## src/rtl/float_pkg.sv

```systemverilog
// Shared half-precision constants, FSM state type and helpers
// for the iterative FP subtractor.
package float_pkg;

  localparam int FW   = 16;
  localparam int MW   = 10;
  localparam int EW   = 5;
  localparam int BIAS = 15;
  localparam int GRS  = 3;
  localparam int SW   = MW + 1 + GRS;

  localparam logic [5:0] EXP_INF = 6'(2 * BIAS + 1);

  localparam logic [FW-1:0] QNAN = 16'h7E00;
  localparam logic [FW-1:0] PINF = 16'h7C00;
  localparam logic [FW-1:0] NINF = 16'hFC00;

  typedef enum logic [2:0] {
    S_IDLE,
    S_ALIGN,
    S_ADD,
    S_NORM,
    S_ROUND,
    S_DONE
  } state_t;

  function automatic logic [FW-1:0] inf_of(input logic s);
    return s ? NINF : PINF;
  endfunction

endpackage

```

## src/rtl/float_unpack.sv

```systemverilog
// Combinational half-precision classifier: sign, effective
// exponent, significand with hidden bit, and operand class.
module float_unpack
  import float_pkg::*;
(
  input  logic [FW-1:0] f_i,
  output logic          sign_o,
  output logic [EW-1:0] exp_o,
  output logic [MW:0]   sig_o,
  output logic          is_zero_o,
  output logic          is_sub_o,
  output logic          is_inf_o,
  output logic          is_nan_o
);

  logic [EW-1:0] e;
  logic [MW-1:0] m;
  logic          e_zero;
  logic          e_max;
  logic          m_zero;

  assign e      = f_i[FW-2:MW];
  assign m      = f_i[MW-1:0];
  assign e_zero = (e == '0);
  assign e_max  = &e;
  assign m_zero = (m == '0);

  // Subnormals share exponent 1 with the smallest normals.
  assign sign_o    = f_i[FW-1];
  assign exp_o     = e_zero ? EW'(1) : e;
  assign sig_o     = {~e_zero, m};
  assign is_zero_o = e_zero & m_zero;
  assign is_sub_o  = e_zero & ~m_zero;
  assign is_inf_o  = e_max & m_zero;
  assign is_nan_o  = e_max & ~m_zero;

endmodule

```

## src/rtl/float_sub_iter.sv

```systemverilog
// Iterative half-precision subtractor: one alignment or
// normalization bit per cycle behind a valid/ready handshake.
module float_sub_iter
  import float_pkg::*;
(
  input  logic          clk,
  input  logic          rst,
  input  logic          in_valid,
  output logic          in_ready,
  input  logic [FW-1:0] float_a,
  input  logic [FW-1:0] float_b,
  output logic          out_valid,
  input  logic          out_ready,
  output logic [FW-1:0] res
);

  logic          a_s, a_z, a_sub, a_inf, a_nan;
  logic          b_s, b_z, b_sub, b_inf, b_nan;
  logic [EW-1:0] a_e, b_e;
  logic [MW:0]   a_m, b_m;
  logic          unused_cls;

  float_unpack u_unpack_a (
    .f_i       (float_a),
    .sign_o    (a_s),
    .exp_o     (a_e),
    .sig_o     (a_m),
    .is_zero_o (a_z),
    .is_sub_o  (a_sub),
    .is_inf_o  (a_inf),
    .is_nan_o  (a_nan)
  );

  float_unpack u_unpack_b (
    .f_i       ({~float_b[FW-1], float_b[FW-2:0]}),
    .sign_o    (b_s),
    .exp_o     (b_e),
    .sig_o     (b_m),
    .is_zero_o (b_z),
    .is_sub_o  (b_sub),
    .is_inf_o  (b_inf),
    .is_nan_o  (b_nan)
  );

  assign unused_cls = a_z ^ a_sub ^ b_z ^ b_sub;

  state_t          state_q, state_d;
  logic            sign_q, sign_d;
  logic            sub_q, sub_d;
  logic [5:0]      exp_q, exp_d;
  logic [SW-1:0]   man_q, man_d;
  logic [SW-1:0]   sm_q, sm_d;
  logic [3:0]      cnt_q, cnt_d;
  logic [FW-1:0]   res_q, res_d;

  logic            a_ge;
  logic [EW-1:0]   e_big, e_sm, diff;
  logic [MW:0]     m_big, m_sm;
  logic [3:0]      shamt;
  logic            special;
  logic [FW-1:0]   spec_res;

  assign a_ge  = {a_e, a_m} >= {b_e, b_m};
  assign e_big = a_ge ? a_e : b_e;
  assign e_sm  = a_ge ? b_e : a_e;
  assign m_big = a_ge ? a_m : b_m;
  assign m_sm  = a_ge ? b_m : a_m;
  assign diff  = e_big - e_sm;
  assign shamt = (diff > 5'd13) ? 4'd13 : diff[3:0];

  assign special = a_nan | b_nan | a_inf | b_inf;

  always_comb begin
    spec_res = QNAN;
    if (a_nan || b_nan)
      spec_res = QNAN;
    else if (a_inf && b_inf)
      spec_res = (a_s == b_s) ? inf_of(a_s) : QNAN;
    else if (a_inf)
      spec_res = inf_of(a_s);
    else
      spec_res = inf_of(b_s);
  end

  logic [SW:0]   sum_w;
  logic [SW-1:0] add_man, norm_man;
  logic [5:0]    add_exp, norm_exp;

  assign sum_w = sub_q ? ({1'b0, man_q} - {1'b0, sm_q})
                       : ({1'b0, man_q} + {1'b0, sm_q});
  assign add_man = sum_w[SW]
                 ? {sum_w[SW:2], sum_w[1] | sum_w[0]}
                 : sum_w[SW-1:0];
  assign add_exp  = exp_q + {5'd0, sum_w[SW]};
  assign norm_man = {man_q[SW-2:0], 1'b0};
  assign norm_exp = exp_q - 6'd1;

  // Round-to-nearest-even on the low G/R/S bits.
  logic          up;
  logic [MW+1:0] rsig;
  logic [5:0]    r_exp;
  logic [MW-1:0] r_frac;
  logic          r_hid;
  logic [FW-1:0] rnd_res;

  assign up     = man_q[2] & (man_q[1] | man_q[0] | man_q[3]);
  assign rsig   = {1'b0, man_q[SW-1:GRS]} + {11'd0, up};
  assign r_exp  = exp_q + {5'd0, rsig[MW+1]};
  assign r_frac = rsig[MW+1] ? rsig[MW:1] : rsig[MW-1:0];
  assign r_hid  = rsig[MW+1] | rsig[MW];

  always_comb begin
    rnd_res = '0;
    if (man_q == '0)
      rnd_res = sub_q ? '0 : {sign_q, 15'd0};
    else if (r_exp >= EXP_INF)
      rnd_res = inf_of(sign_q);
    else
      rnd_res = {sign_q, r_hid ? r_exp[EW-1:0] : 5'd0, r_frac};
  end

  function automatic logic need_norm(
    input logic [SW-1:0] m,
    input logic [5:0]    e
  );
    return (m != '0) && !m[SW-1] && (e > 6'd1);
  endfunction

  always_comb begin
    state_d = state_q;
    sign_d  = sign_q;
    sub_d   = sub_q;
    exp_d   = exp_q;
    man_d   = man_q;
    sm_d    = sm_q;
    cnt_d   = cnt_q;
    res_d   = res_q;
    unique case (state_q)
      S_IDLE: begin
        if (in_valid) begin
          sign_d = a_ge ? a_s : b_s;
          sub_d  = a_s ^ b_s;
          exp_d  = {1'b0, e_big};
          man_d  = {m_big, 3'b000};
          sm_d   = {m_sm, 3'b000};
          cnt_d  = shamt;
          if (special) begin
            res_d   = spec_res;
            state_d = S_DONE;
          end else begin
            state_d = (shamt != 4'd0) ? S_ALIGN : S_ADD;
          end
        end
      end
      S_ALIGN: begin
        sm_d  = {1'b0, sm_q[SW-1:2], sm_q[1] | sm_q[0]};
        cnt_d = cnt_q - 4'd1;
        if (cnt_q == 4'd1)
          state_d = S_ADD;
      end
      S_ADD: begin
        man_d   = add_man;
        exp_d   = add_exp;
        state_d = need_norm(add_man, add_exp) ? S_NORM : S_ROUND;
      end
      S_NORM: begin
        man_d   = norm_man;
        exp_d   = norm_exp;
        state_d = need_norm(norm_man, norm_exp) ? S_NORM : S_ROUND;
      end
      S_ROUND: begin
        res_d   = rnd_res;
        state_d = S_DONE;
      end
      S_DONE: begin
        if (out_ready)
          state_d = S_IDLE;
      end
      default: state_d = S_IDLE;
    endcase
  end

  always_ff @(posedge clk) begin
    if (rst) begin
      state_q <= S_IDLE;
      sign_q  <= 1'b0;
      sub_q   <= 1'b0;
      exp_q   <= '0;
      man_q   <= '0;
      sm_q    <= '0;
      cnt_q   <= '0;
      res_q   <= '0;
    end else begin
      state_q <= state_d;
      sign_q  <= sign_d;
      sub_q   <= sub_d;
      exp_q   <= exp_d;
      man_q   <= man_d;
      sm_q    <= sm_d;
      cnt_q   <= cnt_d;
      res_q   <= res_d;
    end
  end

  assign in_ready  = (state_q == S_IDLE);
  assign out_valid = (state_q == S_DONE);
  assign res       = res_q;

endmodule

```

## config.mk

```make
export PLATFORM = ihp-sg13g2
export DESIGN_NAME = float_sub_iter
export DESIGN_NICKNAME = d
export VERILOG_FILES = /design/src/rtl/float_pkg.sv /design/src/rtl/float_unpack.sv /design/src/rtl/float_sub_iter.sv
export SDC_FILE = /design/constraint.sdc
export NUM_CORES = 1
export LEC_CHECK = 0
export BUFFER_PORTS_ARGS = -buffer_cell sg13g2_buf_2
export CAP_MARGIN = 40
export CORE_ASPECT_RATIO = 1.5
export CORE_MARGIN = 30
export CORE_UTILIZATION = 25
export CTS_CLUSTER_SIZE = 4
export DETAILED_ROUTE_END_ITERATION = 8
export REMOVE_ABC_BUFFERS = 1
export SETUP_SLACK_MARGIN = 0.5
export SYNTH_ARGS = -nofsm -noshare
export SYNTH_HDL_FRONTEND = slang
export SYNTH_SLANG_ARGS = --single-unit
```

## constraint.sdc

```tcl
create_clock -name clk -period 4.5 [get_ports clk]
set_input_delay 0.225 -clock clk [delete_from_list [all_inputs] [get_ports clk]]
set_output_delay 0.225 -clock clk [all_outputs]
set_load 0.02 [all_outputs]
```

==> impl_metrics.toml, run 1 <==
[status]
status = "complete, but fails checks"
violations = "max-fanout violations"

[die]
n_tap_cell = 0
die_w_um = 239
core_area_um2 = 47900
die_area_um2 = 78700
die_y_um = 329
ioPinCount = 54
rows = 71
initial_core_util_pct = 25.1

[synthesis]
synth_cell_types = 38
ys_warn_count = 1
ys.flop_type = "dfrbpq_1"
synthCells = 1011
syn_area_per_cell_um2 = 11.9
synth-seq-cells = 59
yosysSeqAreaShare_pct = 24.0
syn_area_um2 = 12000

[grt]
grt_pass1_wl_um = 48900
grt_pass1_vias = 6802
grt_max_degree = 17
grt_antenna_before_repair = 0
overflow = 0
grtUsageTotal_pct = 5.47

[route]
wirelength_um = 32700
vias = 7515
wl_per_cell_um = 29.4
vias_per_cell = 6.74
drc = 0
final_antenna_net_count = 0
dr.first_iter.drc_count = 618
wl_metal2_um = 18000
firstDrtPassIters = 5
metal4_length_um = 3690
wl_metal3_um = 11000

[pwr]
leakagePower_nw = 2190
powerDensity_nw_per_um2 = 360
ir_drop_uv = 14400
p_total_mw = 4.83

[sta]
rsz0062_at_grt = "no"
hold_violations = 0
drv_slew = 0
setup_tns_ns = 0
fmaxAchievable_mhz = 328
drv_fanout = 1
tightest_slew_ns = 0.506
finalClockSkew_ns = 0.00685
post-route-period-util_pct = 67.7
slew_headroom_pct = 79.8
finalSetupViolations = 0
min_period_ns = 3.05

[critical_path]
crit_fanout = 8
critPathArrivalTime_ns = 3.22
rr_worst_depth = 14
worstSetupEndpointType = "register"
start_kind = "register"
reg2reg_to = "man_q[7]$_SDFFE_PP0P_"
reg2reg_from = "sm_q[2]$_SDFFE_PP0P_"
cp.required_ns = 4.67
worstSetupPathType = "reg2reg"
r2r_setup_slack_ns = 1.45

[cells_and_area]
num_antenna_cells = 0
final-instance-count-excl-fill = 1115
area_growth_pct = 11.5
drive_gt1_share_pct = 7.26
final_common_cell = "nor2_1"
fill_cells = 3406
final_core_util_pct = 28.0
final_cell_mix = "106 x nor2_1, 100 x o21ai_1, 97 x nand2_1"
nets = 1148

[placed_design]
placed_cells = 1093
portBuffers = 53
place_hpwl_um = 27400
routabilityCongestion = 0.514

[clock_tree]
clockBufferDepth = 2
cts_tree = "built"
clkSinkCount = 59
cts-root-buf = "buf_8"
clk_pin_slew_ns = 0.03
postCtsResizedCells = 0
htree_levels = 4
clk_latency_ns = 0.30
numCtsBuffers = 17
cts_setup_buffers = 0
cts_hold_buf = 0

[hold_path]
whs_path_depth = 3
hold_class = "in2reg"
worstHoldEndpoint = "res[9]$_SDFFE_PP0P_"
hold_start = "rst"

[job]
drv_cap = 0
[worst max-delay path by stage]
stage                               startpoint                 endpoint  cells after the start
after global placement    sm_q[2]$_SDFFE_PP0P_    man_q[4]$_SDFFE_PP0P_                     14
after CTS                 sm_q[1]$_SDFFE_PP0P_    man_q[2]$_SDFFE_PP0P_                     14
final                     sm_q[2]$_SDFFE_PP0P_    man_q[7]$_SDFFE_PP0P_                     14
after global routing      sm_q[1]$_SDFFE_PP0P_    man_q[4]$_SDFFE_PP0P_                     14
after floorplan                    float_a[12]  state_q[1]$_SDFFE_PP0P_                     12
after detailed placement  sm_q[1]$_SDFFE_PP0P_    man_q[4]$_SDFFE_PP0P_                     14
[layout make-up]
cell class | instances | area, µm² | share of cell area [%]
clock buffer | 17 | 749 | 5.58
clock inverter | 5 | 27.2 | 0.203
inverter | 46 | 252 | 1.88
multi-input combinational | 803 | 8070 | 60.1
sequential | 59 | 2890 | 21.5
tie | 59 | 428 | 3.19
timing repair buffer | 126 | 1010 | 7.53
[Yosys cell counts (22+ instances only)]
| cell | number | area [µm²] |
|---|---|---|
| a21oi_1 | 86 | 780 |
| a221oi_1 | 34 | 494 |
| a22oi_1 | 30 | 325 |
| and2_1 | 22 | 200 |
| buf_1 | 85 | 617 |
| dfrbpq_1 | 59 | 2890 |
| inv_1 | 45 | 245 |
| mux2_1 | 26 | 472 |
| nand2_1 | 97 | 704 |
| nand2b_1 | 34 | 308 |
| nand3_1 | 32 | 290 |
| nor2_1 | 106 | 769 |
| nor2b_1 | 22 | 200 |
| nor3_1 | 44 | 399 |
| o21ai_1 | 100 | 907 |
| xnor2_1 | 46 | 668 |
[routing by layer]
layer / up-vias / part of all wire [%] / GRT usage, %
Metal3: 397 / 34 / 6.36
Metal4: 6 / 11 / 0.973
Metal2: 3405 / 55 / 15.8
Metal5: - / 0.034 / 0
Metal1: 3707 / - / -
[registers in the layout, indices dropped and copies added (netlist names)]
signal,count
man_q,14
state_q,3
exp_q,6
sign_q,1
cnt_q,4
res,16
sub_q,1
sm_q,14
[where the power goes]
| group | internal, mW | switching [mW] |
|---|---|---|
| Sequential | 0.941 | 0.154 |
| Combinational | 1.16 | 1.83 |
| Clock | 0.535 | 0.209 |
[per-stage QoR]
stage | cell area, µm² | hold WS [ns] | setup WS [ns]
2_1_floorplan | 11600 | 0.275 | 1.49
3_3_place_gp | 12700 | 0.295 | 1.54
3_5_place_dp | 12700 | 0.297 | 1.51
4_1_cts | 13400 | 0.135 | 1.51
5_1_grt | 13400 | 0.142 | 1.13
6_report | 13400 | 0.152 | 1.45
[cell families after synthesis]
logic type / count (synthesis) / synth area share, %
buffers and inverters: 148 / 8.95
and+or+nand+nor: 442 / 32.3
DFF: 59 / 24.0
other: 1 / 0.0603
muxes: 26 / 3.92
xor gates and xnor gates: 65 / 7.83
AOI/OAI and AO/OA: 270 / 23.0
[critical path, stage by stage, from the launching register on]
cell      delay (ns)
dfrbpq_1        0.17
buf_1           0.16
nor4_2          0.40
nor2_2          0.12
xor2_1          0.14
a221oi_1        0.13
a21o_2          0.20
a221oi_1        0.45
a221oi_1        0.36
nand2_2         0.16
buf_1           0.20
mux2_1          0.20
o21ai_1         0.09
nand2_1         0.07
a21oi_1         0.08
(Power assumes the default switching activity.)
==> run 2, diff against run 1 <==
--- a/config.mk
+++ b/config.mk
@@ -5,6 +5,7 @@
 export SDC_FILE = /design/constraint.sdc
 export NUM_CORES = 1
 export LEC_CHECK = 0
+export ABC_AREA = 1
 export BUFFER_PORTS_ARGS = -buffer_cell sg13g2_buf_2
 export CAP_MARGIN = 40
 export CORE_ASPECT_RATIO = 1.5
==> constraint.sdc (replaced) <==
create_clock -name clk -period 2.9 [get_ports clk]
set_input_delay 0.145 -clock clk [delete_from_list [all_inputs] [get_ports clk]]
set_output_delay 0.145 -clock clk [all_outputs]
set_load 0.02 [all_outputs]
==> run 2 against run 1 <==
  * Maximum frequency increased by 5.1%
  * Count of clock-buffer cells in the layout unchanged
  * Synthesized area decreased by 20%
  * Die area decreased by 16%
  * Global-route usage decreased by 0.22 points
  * Synthesized cell count decreased by 17%
  * The run ends with max-fanout violations, negative setup slack unresolved
  * Wire length decreased by 21%
==> impl_metrics.toml, run 2 <==
[synthesis]
post-synth-top-area-cell = "dfrbpq_1"
ys.flop_type = "dfrbpq_1"
synth-seq-cells = 59
synthTopCellsByArea = "dfrbpq_1 30%, nand2_1 15%, a21oi_1 7.4%"
synth_common_cells = "196 x nand2_1, 107 x inv_1, 79 x a21oi_1"
synthCells = 841
yosysSeqAreaShare_pct = 30.0
synth_cell_types = 32
syn_area_per_cell_um2 = 11.5
syn_area_um2 = 9640
netlist.area_leader.share_pct = 30.0
ys_warn_count = 1
yosysMostFrequentCell = "nand2_1"

[route]
vias_per_cell = 5.93
firstDrtPassIters = 4
vias = 6248
dr.first_iter.drc_count = 406
wl_per_cell_um = 24.7
wirelength_um = 26000
drc = 0
final_antenna_net_count = 0

[clock_tree]
clk_pin_slew_ns = 0.03
clk_latency_ns = 0.30
numCtsBuffers = 17
clockBufferDepth = 2
clkSinkCount = 59
htree_levels = 4
cts_tree = "built"
cts-root-buf = "buf_8"

[die]
die_w_um = 220
ioPinCount = 54
rows = 63
die_area_um2 = 66200
core_area_um2 = 38100
n_tap_cell = 0
die_y_um = 300
initial_core_util_pct = 25.3

[critical_path]
crit_slowest_cell = "xnor2_1"
start_kind = "register"
worstSetupPathType = "reg2reg"
worstSetupEndpointType = "register"
path_buf_inv = 2
slowest_delay_ns = 0.24
r2r_setup_slack_ns = -0.001
crit_fanout = 8
rr_worst_depth = 28
critPathArrivalTime_ns = 3.08
reg2reg_from = "sm_q[1]$_SDFFE_PP0P_"
path_delay_family = "simple AND/OR/NAND/NOR gates"
cp.required_ns = 3.08
reg2reg_to = "state_q[1]$_SDFFE_PP0P_"

[grt]
grt_pass1_vias = 5972
gr-usage-metal2_pct = 14.1
grt_busiest_layer = "Metal2"
overflow = 0
grt_max_degree = 17
grtUsagemetal3_pct = 7.34
grt_util_metal4_pct = 0.316
grtUsageTotal_pct = 5.25
grt_pass1_wl_um = 39600
grt_antenna_before_repair = 0

[sta]
worst_slack_ns = -0.00109
finalSetupViolations = 1
min_period_ns = 2.90
hold_violations = 0
tightest_slew_ns = 0.440
drv_fanout = 1
rsz0062_at_grt = "yes"
slew_headroom_pct = 82.4
setup_tns_ns = -0.00109
drv_slew = 0
fmaxAchievable_mhz = 345
post-route-period-util_pct = 100
finalClockSkew_ns = 0.0108

[placed_design]
place_hpwl_um = 21100
routabilityCongestion = 0.492
portBuffers = 53

[cells_and_area]
drive_gt1_share_pct = 15.4
num_antenna_cells = 0
final_cell_mix = "165 x nand2_1, 112 x inv_1, 93 x buf_1"
area_growth_pct = 25.8
final_common_cell = "nand2_1"
nets = 1086
largest_register_ffs = 16

[hold_path]
whs_path_depth = 3
hold_class = "in2reg"
worstHoldEndpoint = "sign_q$_SDFFE_PP0P_"
hold_start = "float_a[15]"

[job]
drv_cap = 0

[status]
status = "complete, but fails checks"
violations = "max-fanout violations, negative setup slack"
run 2: cell families after synthesis:
group,synth area share (%)
XOR/XNOR,4.37
AO/OA/AOI/OAI,18.7
buffers and inverters,9.73
flip-flops,30.0
AND/OR/NAND/NOR,37.1
other,0.0753
run 2: how the worst max path moves through the flow:
| stage | from | to | slack, ns | cells after the start |
|---|---|---|---|---|
| after global placement | sm_q[1]$_SDFFE_PP0P_ | state_q[1]$_SDFFE_PP0P_ | 0.14 | 33 |
| after detailed placement | sm_q[1]$_SDFFE_PP0P_ | state_q[1]$_SDFFE_PP0P_ | 0.09 | 33 |
| after floorplan | float_a[1] | state_q[0]$_SDFFE_PP0P_ | 0.04 | 29 |
| after global routing | sm_q[1]$_SDFFE_PP0P_ | state_q[1]$_SDFFE_PP0P_ | -0.24 | 31 |
| after CTS | sm_q[1]$_SDFFE_PP0P_ | state_q[1]$_SDFFE_PP0P_ | 0.13 | 30 |
| final | sm_q[1]$_SDFFE_PP0P_ | state_q[1]$_SDFFE_PP0P_ | -0.001 | 28 |
run 2: routing by layer:
metal	wire length, µm	vias up
Metal1	-	3208
Metal2	14000	2788
Metal3	10200	252
Metal4	1710	0
Metal5	0	-
run 2: through the flow:
| step | utilization, % | cell area [µm²] | worst slack (ns) | instances | hold slack (ns) |
|---|---|---|---|---|---|
| 3_3_place_gp | 28.4 | 10800 | 0.144 | 997 | 0.291 |
| 3_5_place_dp | 28.4 | 10800 | 0.0916 | 997 | 0.295 |
| 4_1_cts | 31.4 | 11900 | 0.128 | 1046 | 0.0783 |
| 5_1_grt | 31.8 | 12100 | -0.239 | 1053 | 0.0927 |
| 6_report | 31.8 | 12100 | -0.00109 | 1053 | 0.110 |
| 2_1_floorplan | - | 9730 | 0.0421 | 865 | 0.198 |
run 2: final cells by class:
| type | count | area, µm² |
|---|---|---|
| clock buffers | 17 | 749 |
| clock inverters | 5 | 27.2 |
| fillers | 2671 | 25900 |
| inverters | 109 | 608 |
| multi-input cells | 638 | 5990 |
| flip-flops and latches | 59 | 2890 |
| tie cells | 59 | 428 |
| repair buffers | 166 | 1420 |
run 2: repair_timing:
item / 4_1_cts / 5_1_grt
hold buffers: 1 / 0
setup endpoints to repair: 37 / 46
resized for setup: 36 / 34
pin swaps: 21 / 21
cloned: 0 / 0
setup buffers: 26 / 7
endpoints found under the hold margin: 4 / 0
run 2: tightest hold or removal path, stage by stage:
cell,delay [ns]
buf_2,0.07
o21ai_1,0.09
a21oi_1,0.05
Power of run 2 is not shown: default switching activity piles up to over one toggle a cycle in this logic, so the estimate is an artifact.
==> run 3, diff against run 2 <==
--- a/config.mk
+++ b/config.mk
@@ -17,4 +17,5 @@
 export SETUP_SLACK_MARGIN = 0.5
 export SYNTH_ARGS = -nofsm -noshare
 export SYNTH_HDL_FRONTEND = slang
+export SYNTH_HIERARCHICAL = 1
 export SYNTH_SLANG_ARGS = --single-unit
==> run 3 against run 2 <==
  * The run still ends with max-fanout violations, negative setup slack unresolved
  * Worst setup slack got worse by 0.28 ns
  * Cell area increased by 8.0%
  * Count of clock-buffer cells in the layout unchanged
  * Largest cell class unchanged
  * Core utilization increased by 0.72 points
  * Via count increased by 14%
  * Sequential cell count unchanged
  * Register-to-register slack got worse by 0.28 ns
  * First-iteration DRC count increased by 55%
  * Non-clock buffer count increased by 92
  * Die area increased by 3.9%
  * Global-route usage increased by 0.17 points
  * Synthesized cell count increased by 5.9%
==> impl_metrics.toml, run 3 <==
[status]
status = "complete, but fails checks"
violations = "max-fanout violations, negative setup slack"

[route]
vias_per_cell = 6.10
drc = 0
wirelength_um = 30400
dr.first_iter.drc_count = 629
wl_per_cell_um = 26.1
final_antenna_net_count = 0
vias = 7095
firstDrtPassIters = 5

[critical_path]
cp_common_cell = "buf_1"
worstSetupEndpointType = "register"
path_delay_family = "buffers and inverters"
path_depth = 36
reg2reg_to = "man_q[2]$_SDFFE_PP0P_"
crit_slowest_cell = "dfrbpq_2"
start_kind = "register"
reg2reg_from = "sm_q[0]$_SDFFE_PP0P_"
rr_worst_depth = 36
cp.required_ns = 3.07
r2r_setup_slack_ns = -0.28
slowest_delay_ns = 0.19
critPathArrivalTime_ns = 3.34
crit_fanout = 2
path_buf_inv = 26
worstSetupPathType = "reg2reg"

[cells_and_area]
fill_cells = 2729
area_growth_pct = 29.3
nets = 1197
final_area_um2 = 13100
final_cell_mix = "162 x buf_1, 135 x nand2_1, 110 x inv_1"
largest_register_ffs = 16
num_antenna_cells = 0
drive_gt1_share_pct = 20.1
final_common_cell = "buf_1"

[placed_design]
place_area_um2 = 10800
routabilityCongestion = 0.482
place_hpwl_um = 21500
portBuffers = 53

[die]
rows = 65
die_y_um = 306
core_area_um2 = 40200
die_area_um2 = 68800
n_tap_cell = 0
die_w_um = 224
initial_core_util_pct = 25.2
ioPinCount = 54

[grt]
grtUsageTotal_pct = 5.42
grt_antenna_before_repair = 0
grt_pass1_vias = 6258
overflow = 0
grt_pass1_wl_um = 42400
grt_max_degree = 17

[sta]
slew_headroom_pct = 80.1
whs_ns = 0.0830
rsz0062_at_grt = "yes"
worst_slack_ns = -0.277
drv_slew = 0
finalClockSkew_ns = 0.00687
post-route-period-util_pct = 110
min_period_ns = 3.18
fmaxAchievable_mhz = 315
tightest_slew_ns = 0.498
finalSetupViolations = 8
hold_violations = 0
drv_fanout = 1

[hold_path]
worstHoldEndpoint = "sign_q$_SDFFE_PP0P_"
whs_path_depth = 3
hold_start = "in_valid"
hold_class = "in2reg"

[clock_tree]
numCtsBuffers = 17
htree_levels = 4
clk_latency_ns = 0.30
clkSinkCount = 59
cts-root-buf = "buf_8"
cts_hold_buf = 0
cts_tree = "built"
clockBufferDepth = 2
clk_pin_slew_ns = 0.03

[pwr]
powerDensity_nw_per_um2 = 580
leakagePower_nw = 1750
ir_drop_uv = 38000

[synthesis]
synthCells = 891
syn_area_per_cell_um2 = 11.4
ys_warn_count = 5
syn_area_um2 = 10100

[job]
drv_cap = 0
==> run 3: layout make-up <==
type	instances	area [µm²]	area share, %
Clock inverter	5	27.2	0.208
Tie cell	59	428	3.27
Inverter	126	738	5.64
Timing Repair Buffer	258	2120	16.2
Multi-Input combinational cell	640	6140	46.9
Sequential cell	59	2900	22.1
Clock buffer	17	749	5.72
==> run 3: metal layers <==
layer	GRT usage, %	wire length (µm)
Metal5	0	57
Metal4	1.51	5160
Metal3	6.34	9850
Metal2	15.0	15300
==> run 3: stage by stage <==
stage          std cells  TNS, ns  worst slack [ns]  total power, mW  util [%]
2_1_floorplan        884        0             0.215             3.64         -
3_3_place_gp         984        0            0.0683             4.44      26.7
3_5_place_dp         984        0            0.0166             4.47      26.7
4_1_cts             1129        0             0.287             6.45      31.3
5_1_grt             1164    -2.50            -0.364             7.97      32.6
6_report            1164    -1.30            -0.277             7.59      32.6
==> run 3: how the worst max path moves through the flow <==
| stage | slack [ns] | to | from |
|---|---|---|---|
| after floorplan | 0.22 | state_q[0]$_SDFFE_PP0P_ | float_b[1] |
| after global placement | 0.07 | state_q[2]$_SDFFE_PP0P_ | sm_q[0]$_SDFFE_PP0P_ |
| after detailed placement | 0.02 | state_q[0]$_SDFFE_PP0P_ | sm_q[0]$_SDFFE_PP0P_ |
| after CTS | 0.29 | state_q[2]$_SDFFE_PP0P_ | sm_q[1]$_SDFFE_PP0P_ |
| after global routing | -0.36 | state_q[2]$_SDFFE_PP0P_ | sm_q[0]$_SDFFE_PP0P_ |
| final | -0.28 | man_q[2]$_SDFFE_PP0P_ | sm_q[0]$_SDFFE_PP0P_ |
==> run 3: what timing repair did <==
| action | in CTS | in global routing |
|---|---|---|
| setup buffers | 123 | 35 |
| gates resized for setup | 41 | 84 |
| pin swaps | 31 | 50 |
| endpoints found under the setup margin | 37 | 38 |
==> run 3: where the power goes <==
part	switching, mW	internal [mW]	total [mW]
clock network	0.325	0.829	1.16
logic	2.90	2.02	4.92
registers	0.119	1.40	1.52
==> run 3: worst register-to-register path, delay by kind of cell, from the launching register on <==
family	cells	stage delay, ns
AO/OA/AOI/OAI	4	0.40
XOR/XNOR	1	0.19
buffers and inverters	26	1.92
flip-flops	1	0.19
AND/OR/NAND/NOR	5	0.35
